`config.mk`:
```
export PLATFORM = asap7
export DESIGN_NAME = jk_bank_sequencer
export DESIGN_NICKNAME = d
export VERILOG_FILES = /design/src/rtl/jk_bank_sequencer.sv
export SDC_FILE = /design/constraint.sdc
export NUM_CORES = 1
export LEC_CHECK = 0
export BUFFER_PORTS_ARGS = -buffer_cell BUFx2_ASAP7_75t_R
export CAP_MARGIN = 20
export CORE_MARGIN = 0.75
export CORE_UTILIZATION = 50
export CORNER = BC
export DETAILED_ROUTE_END_ITERATION = 8
export PLACE_DENSITY_LB_ADDON = 0.12
export SLEW_MARGIN = 20
export SYNTH_ARGS = -nofsm -noshare
export SYNTH_HDL_FRONTEND = slang
export SYNTH_SLANG_ARGS = --single-unit
```
`constraint.sdc`:
```
# times in ps, capacitances in fF
create_clock -name clk -period 170 [get_ports clk]
set_input_delay 17 -clock clk [delete_from_list [all_inputs] [get_ports clk]]
set_output_delay 17 -clock clk [all_outputs]
set_load 1 [all_outputs]
```
`src/rtl/jk_bank_sequencer.sv`:
```
// Command-driven sequencer for a bank of JK flip-flops: clear, load, toggle,
// count up/down and shift-left, every bit advancing through the JK equation.
module jk_bank_sequencer #(
  parameter int WIDTH   = 4,
  parameter int COUNT_W = 4
) (
  input  logic               clk,
  input  logic               rst,
  input  logic               cmd_valid,
  output logic               cmd_ready,
  input  logic [2:0]         cmd_op,
  input  logic [WIDTH-1:0]   cmd_data,
  input  logic [COUNT_W-1:0] cmd_count,
  input  logic               ser_in,
  output logic [WIDTH-1:0]   q,
  output logic [WIDTH-1:0]   q_n,
  output logic [WIDTH-1:0]   j_vec,
  output logic [WIDTH-1:0]   k_vec,
  output logic               busy,
  output logic               done
);

  typedef enum logic [1:0] {
    ST_IDLE = 2'd0,
    ST_RUN  = 2'd1,
    ST_DONE = 2'd2
  } state_t;

  localparam logic [2:0] OP_NOP    = 3'd0;
  localparam logic [2:0] OP_CLEAR  = 3'd1;
  localparam logic [2:0] OP_LOAD   = 3'd2;
  localparam logic [2:0] OP_UP     = 3'd3;
  localparam logic [2:0] OP_DOWN   = 3'd4;
  localparam logic [2:0] OP_TOGGLE = 3'd5;
  localparam logic [2:0] OP_SHL    = 3'd6;

  localparam logic [COUNT_W-1:0] STEP_ONE  = COUNT_W'(1);
  localparam logic [COUNT_W-1:0] STEP_ZERO = COUNT_W'(0);

  state_t             state_r;
  logic [WIDTH-1:0]   q_r;
  logic [WIDTH-1:0]   qn_r;
  logic [2:0]         op_r;
  logic [WIDTH-1:0]   data_r;
  logic [COUNT_W-1:0] steps_r;
  logic               ready_r;
  logic               busy_r;
  logic               done_r;

  logic [WIDTH-1:0]   up_t_s;
  logic [WIDTH-1:0]   dn_t_s;
  logic [WIDTH-1:0]   j_s;
  logic [WIDTH-1:0]   k_s;
  logic [WIDTH-1:0]   q_next_s;
  logic [COUNT_W-1:0] steps_in_s;

  // Ripple toggle enables: a bit flips when every lower bit is 1 (up) or 0 (down)
  always_comb begin
    up_t_s    = '0;
    dn_t_s    = '0;
    up_t_s[0] = 1'b1;
    dn_t_s[0] = 1'b1;
    for (int i = 1; i < WIDTH; i++) begin
      up_t_s[i] = up_t_s[i-1] & q_r[i-1];
      dn_t_s[i] = dn_t_s[i-1] & ~q_r[i-1];
    end
  end

  // J/K drive for the current step; zero outside RUN so the bank holds
  always_comb begin
    j_s = '0;
    k_s = '0;
    if (state_r == ST_RUN) begin
      case (op_r)
        OP_CLEAR: begin
          j_s = '0;
          k_s = '1;
        end
        OP_LOAD: begin
          j_s = data_r;
          k_s = ~data_r;
        end
        OP_UP: begin
          j_s = up_t_s;
          k_s = up_t_s;
        end
        OP_DOWN: begin
          j_s = dn_t_s;
          k_s = dn_t_s;
        end
        OP_TOGGLE: begin
          j_s = data_r;
          k_s = data_r;
        end
        OP_SHL: begin
          j_s = {q_r[WIDTH-2:0], ser_in};
          k_s = ~{q_r[WIDTH-2:0], ser_in};
        end
        default: begin
          j_s = '0;
          k_s = '0;
        end
      endcase
    end else begin
      j_s = '0;
      k_s = '0;
    end
  end

  // JK next-state equation shared by every bit
  always_comb begin
    q_next_s = (j_s & ~q_r) | (~k_s & q_r);
  end

  // Multi-step ops take max(count,1) steps; all others take one
  always_comb begin
    steps_in_s = STEP_ONE;
    case (cmd_op)
      OP_UP, OP_DOWN, OP_SHL: begin
        if (cmd_count == STEP_ZERO) begin
          steps_in_s = STEP_ONE;
        end else begin
          steps_in_s = cmd_count;
        end
      end
      default: steps_in_s = STEP_ONE;
    endcase
  end

  // Control FSM, bank state and registered status flags
  always_ff @(posedge clk) begin
    if (rst) begin
      state_r <= ST_IDLE;
      q_r     <= '0;
      qn_r    <= '1;
      op_r    <= OP_NOP;
      data_r  <= '0;
      steps_r <= STEP_ZERO;
      ready_r <= 1'b1;
      busy_r  <= 1'b0;
      done_r  <= 1'b0;
    end else begin
      q_r  <= q_next_s;
      qn_r <= ~q_next_s;
      case (state_r)
        ST_IDLE: begin
          if (cmd_valid && ready_r) begin
            op_r    <= cmd_op;
            data_r  <= cmd_data;
            steps_r <= steps_in_s;
            state_r <= ST_RUN;
            ready_r <= 1'b0;
            busy_r  <= 1'b1;
          end
        end
        ST_RUN: begin
          steps_r <= steps_r - STEP_ONE;
          if (steps_r == STEP_ONE) begin
            state_r <= ST_DONE;
            done_r  <= 1'b1;
          end
        end
        ST_DONE: begin
          state_r <= ST_IDLE;
          done_r  <= 1'b0;
          busy_r  <= 1'b0;
          ready_r <= 1'b1;
        end
        default: begin
          state_r <= ST_IDLE;
          done_r  <= 1'b0;
          busy_r  <= 1'b0;
          ready_r <= 1'b1;
        end
      endcase
    end
  end

  assign cmd_ready = ready_r;
  assign busy      = busy_r;
  assign done      = done_r;
  assign q         = q_r;
  assign q_n       = qn_r;
  assign j_vec     = j_s;
  assign k_vec     = k_s;

endmodule
```
==> flow_summary.toml <==
[status]
status = "finished with violations"
violations = "setup timing"

[yosys]
synth_cells = 185
synth_comb_area_leader = "compound AO/OA/AOI/OAI gates"
synth_cell_type_count = 32
yosysSeqAreaShare = 0.316
synth_top_cell_by_area = "DFFHQNx1"
postSynthNetCount = 200
netlist_top_cells_area = "DFFHQNx1 32%, OA211x2 7.9%, AND3x1 5.1%, NAND2x1 4.7%, INVx1 4.5%"
netlist.area_leader.share = 0.316
synthXorXnorAreaFrac = 0.00724
yosys_warnings = 1
synth_area_sq_um = 22.2
synthArstFlopShare = 0
avgSynthCellArea_sq_um = 0.120
synth_seq_cells = 24
synthAdderAreaFrac = 0
yosys.area_share.simple = 0.270
synth_ff_type = "DFFHQNx1"
synth_compound_area_frac = 0.284

[global_route]
grt_pass1_vias = 1806
grt_max_degree = 16
grt_usage = 0.0823
overflow = 0
grt_pass1_wl_microns = 729

[power]
vdd.ir_drop.worst_uv = 5820
p_leak_nw = 20.3
power_w = 0.000641
power_density_nw_per_um2 = 22200

[routing]
drtAntennaViolNets = 0
via_per_inst = 6.35
m3_length_microns = 209
drt-initial-drc-count = 63
wl_per_cell_microns = 1.48
routed_wl_microns = 434
wl_m4_microns = 38
vias = 1861
dr.pass1.iters = 4
wl_m2_microns = 175
drc = 0

[place]
gp_congestion = 0.509
hpwl_microns = 335
port_buffers = 33

[critical_path]
path_class = "reg -> out"
worst_ep_required_time_ps = 153
worstRegToRegCells = 8
critPathCaptureType = "primary output"
critPathArrivalTime_ps = 201
critPathMaxFanout = 11
reg2reg_slack_ps = -18
regToRegEndpoint = "q[1]$_SDFF_PP0_"
r2r-start = "op_r[1]$_SDFFE_PP0P_"
cp-start-kind = "flop"

[clock_tree]
clk_pin_slew_ps = 32
clkSinkCount = 24
root_buffer = "BUFx2"
htreeDepth = 1
clock_latency_ps = 37
cts_buffers = 3
cts_buffer_depth = 2
cts_tree = "done"

[cells_and_area]
fin_util = 0.670
drive_gt1_frac = 0.506
fin_nets = 261
fillers = 253
final_common_cell = "BUFx2"
diodes = 0
area_delta_synth_final_pct = 30.2
final_cell_mix = "38 x BUFx2, 26 x BUFx3, 22 x DFFHQNx1"

[die]
die_area_sq_um = 66.5
pin_count = 34
rows = 24
die-width_microns = 8.16
core_area_sq_um = 43.0
initial_core_util = 0.515
die_h_microns = 8.16

[timing]
period_share = 1.28
setup_ws_ps = -48.3
min_period_ps = 218
rsz0062_at_grt = "yes"
drv_slew = 0
max_slew_margin = 0.802
setup_viol = 14
hold_viol_final = 0
tightest_slew_ps = 63.4
fmax_mhz = 4580
fin_skew_ps = 3.15

[hold_path]
min_from = "cmd_count[3]"
worst_hold_path.endpoint = "steps_r[3]$_SDFFE_PP0P_"
hp-class = "in -> reg"
min_path_cells = 3

[job]
cap_violations = 0
-- Yosys cell counts (4+ instances only) --
library cell and number:
DFFHQNx1 24, INVx1 23, OA211x2 15, AND3x1 13
NAND2x1 12, AO21x1 11, AND2x2 10, OR4x1 9
OA21x2 8, OR3x1 8, BUFx2 7, NOR2x1 6
AO221x1 4, BUFx6f 4
-- power breakdown --
group | internal [W] | leakage [nW] | switching [W]
logic | 0.000153 | 16.3 | 0.000125
clock network | 0.0000278 | 0.179 | 0.0000703
registers | 0.000245 | 3.81 | 0.0000205
-- how the worst max path moves through the flow --
stage,startpoint,endpoint,slack [ps],cells after the start
after global placement,op_r[0]$_SDFFE_PP0P_,j_vec[2],-7,6
final,op_r[2]$_SDFFE_PP0P_,k_vec[2],-48,5
after CTS,op_r[1]$_SDFFE_PP0P_,j_vec[2],-48,7
after global routing,op_r[1]$_SDFFE_PP0P_,j_vec[2],-55,7
after detailed placement,op_r[1]$_SDFFE_PP0P_,k_vec[3],-10,7
after floorplan,op_r[2]$_SDFFE_PP0P_,q_n[3]$_SDFF_PP1_,2,6
-- final cells by class --
class                      count  area (sq um)  share of cell area
timing repair buffer          70          6.14               0.213
tap                           48          1.40              0.0485
clock buffer                   3         0.219             0.00758
inverter                      28          1.43              0.0495
sequential                    24          7.03               0.244
clock inverter                 1        0.0729             0.00253
multi-input combinational    119          12.6               0.436
-- kinds of logic (layout without fill, tap and decap cells) --
kind of cell / count (synthesis) / in the layout
and+or+nand+nor: 65 / 65
xor gates and xnor gates: 1 / 1
buffers and inverters: 42 / 102
AOI/OAI and AO/OA: 53 / 53
DFF: 24 / 24
-- sequential cells by signal, summed over array words and instances, names as in the netlist --
| signal | count |
|---|---|
| steps_r | 4 |
| data_r | 4 |
| op_r | 3 |
| q_n | 4 |
| cmd_ready | 1 |
| busy | 1 |
| state_r | 2 |
| q | 4 |
| done | 1 |
-- per-layer routing --
metal	share of wire	vias to the layer above	global-route usage
M1	-	770	-
M2	0.40	969	0.184
M3	0.48	106	0.172
M4	0.088	16	0.0211
M5	0.023	0	0.0183
M6	0	0	0
M7	0	-	0
-- metrics by stage --
| stage | cell area (sq um) | setup TNS, ps | worst slack, ps | cells | hold slack (ps) |
|---|---|---|---|---|---|
| 2_1_floorplan | 22.2 | 0 | 1.97 | 185 | 28.1 |
| 3_3_place_gp | 26.8 | -34.9 | -7.31 | 274 | 39.4 |
| 3_5_place_dp | 26.8 | -49.5 | -9.60 | 274 | 39.5 |
| 4_1_cts | 28.6 | -384 | -48.2 | 291 | 0.579 |
| 5_1_grt | 28.9 | -482 | -54.6 | 293 | 1.50 |
| 6_report | 28.9 | -397 | -48.3 | 293 | 3.03 |
-- critical path: stages (launching register included) --
cell	delay, ps
DFFHQNx1	51
INVx2	20
OA211x2	33
AO21x1	17
OA211x2	26
BUFx2	16
-- repair_timing --
item,4_1_cts,5_1_grt
pin swaps,9,6
setup buffers,7,1
resized for setup,11,4
hold buffers,6,1
setup endpoints to repair,14,16
hold endpoints to repair,6,1
(Power assumes the default switching activity.)
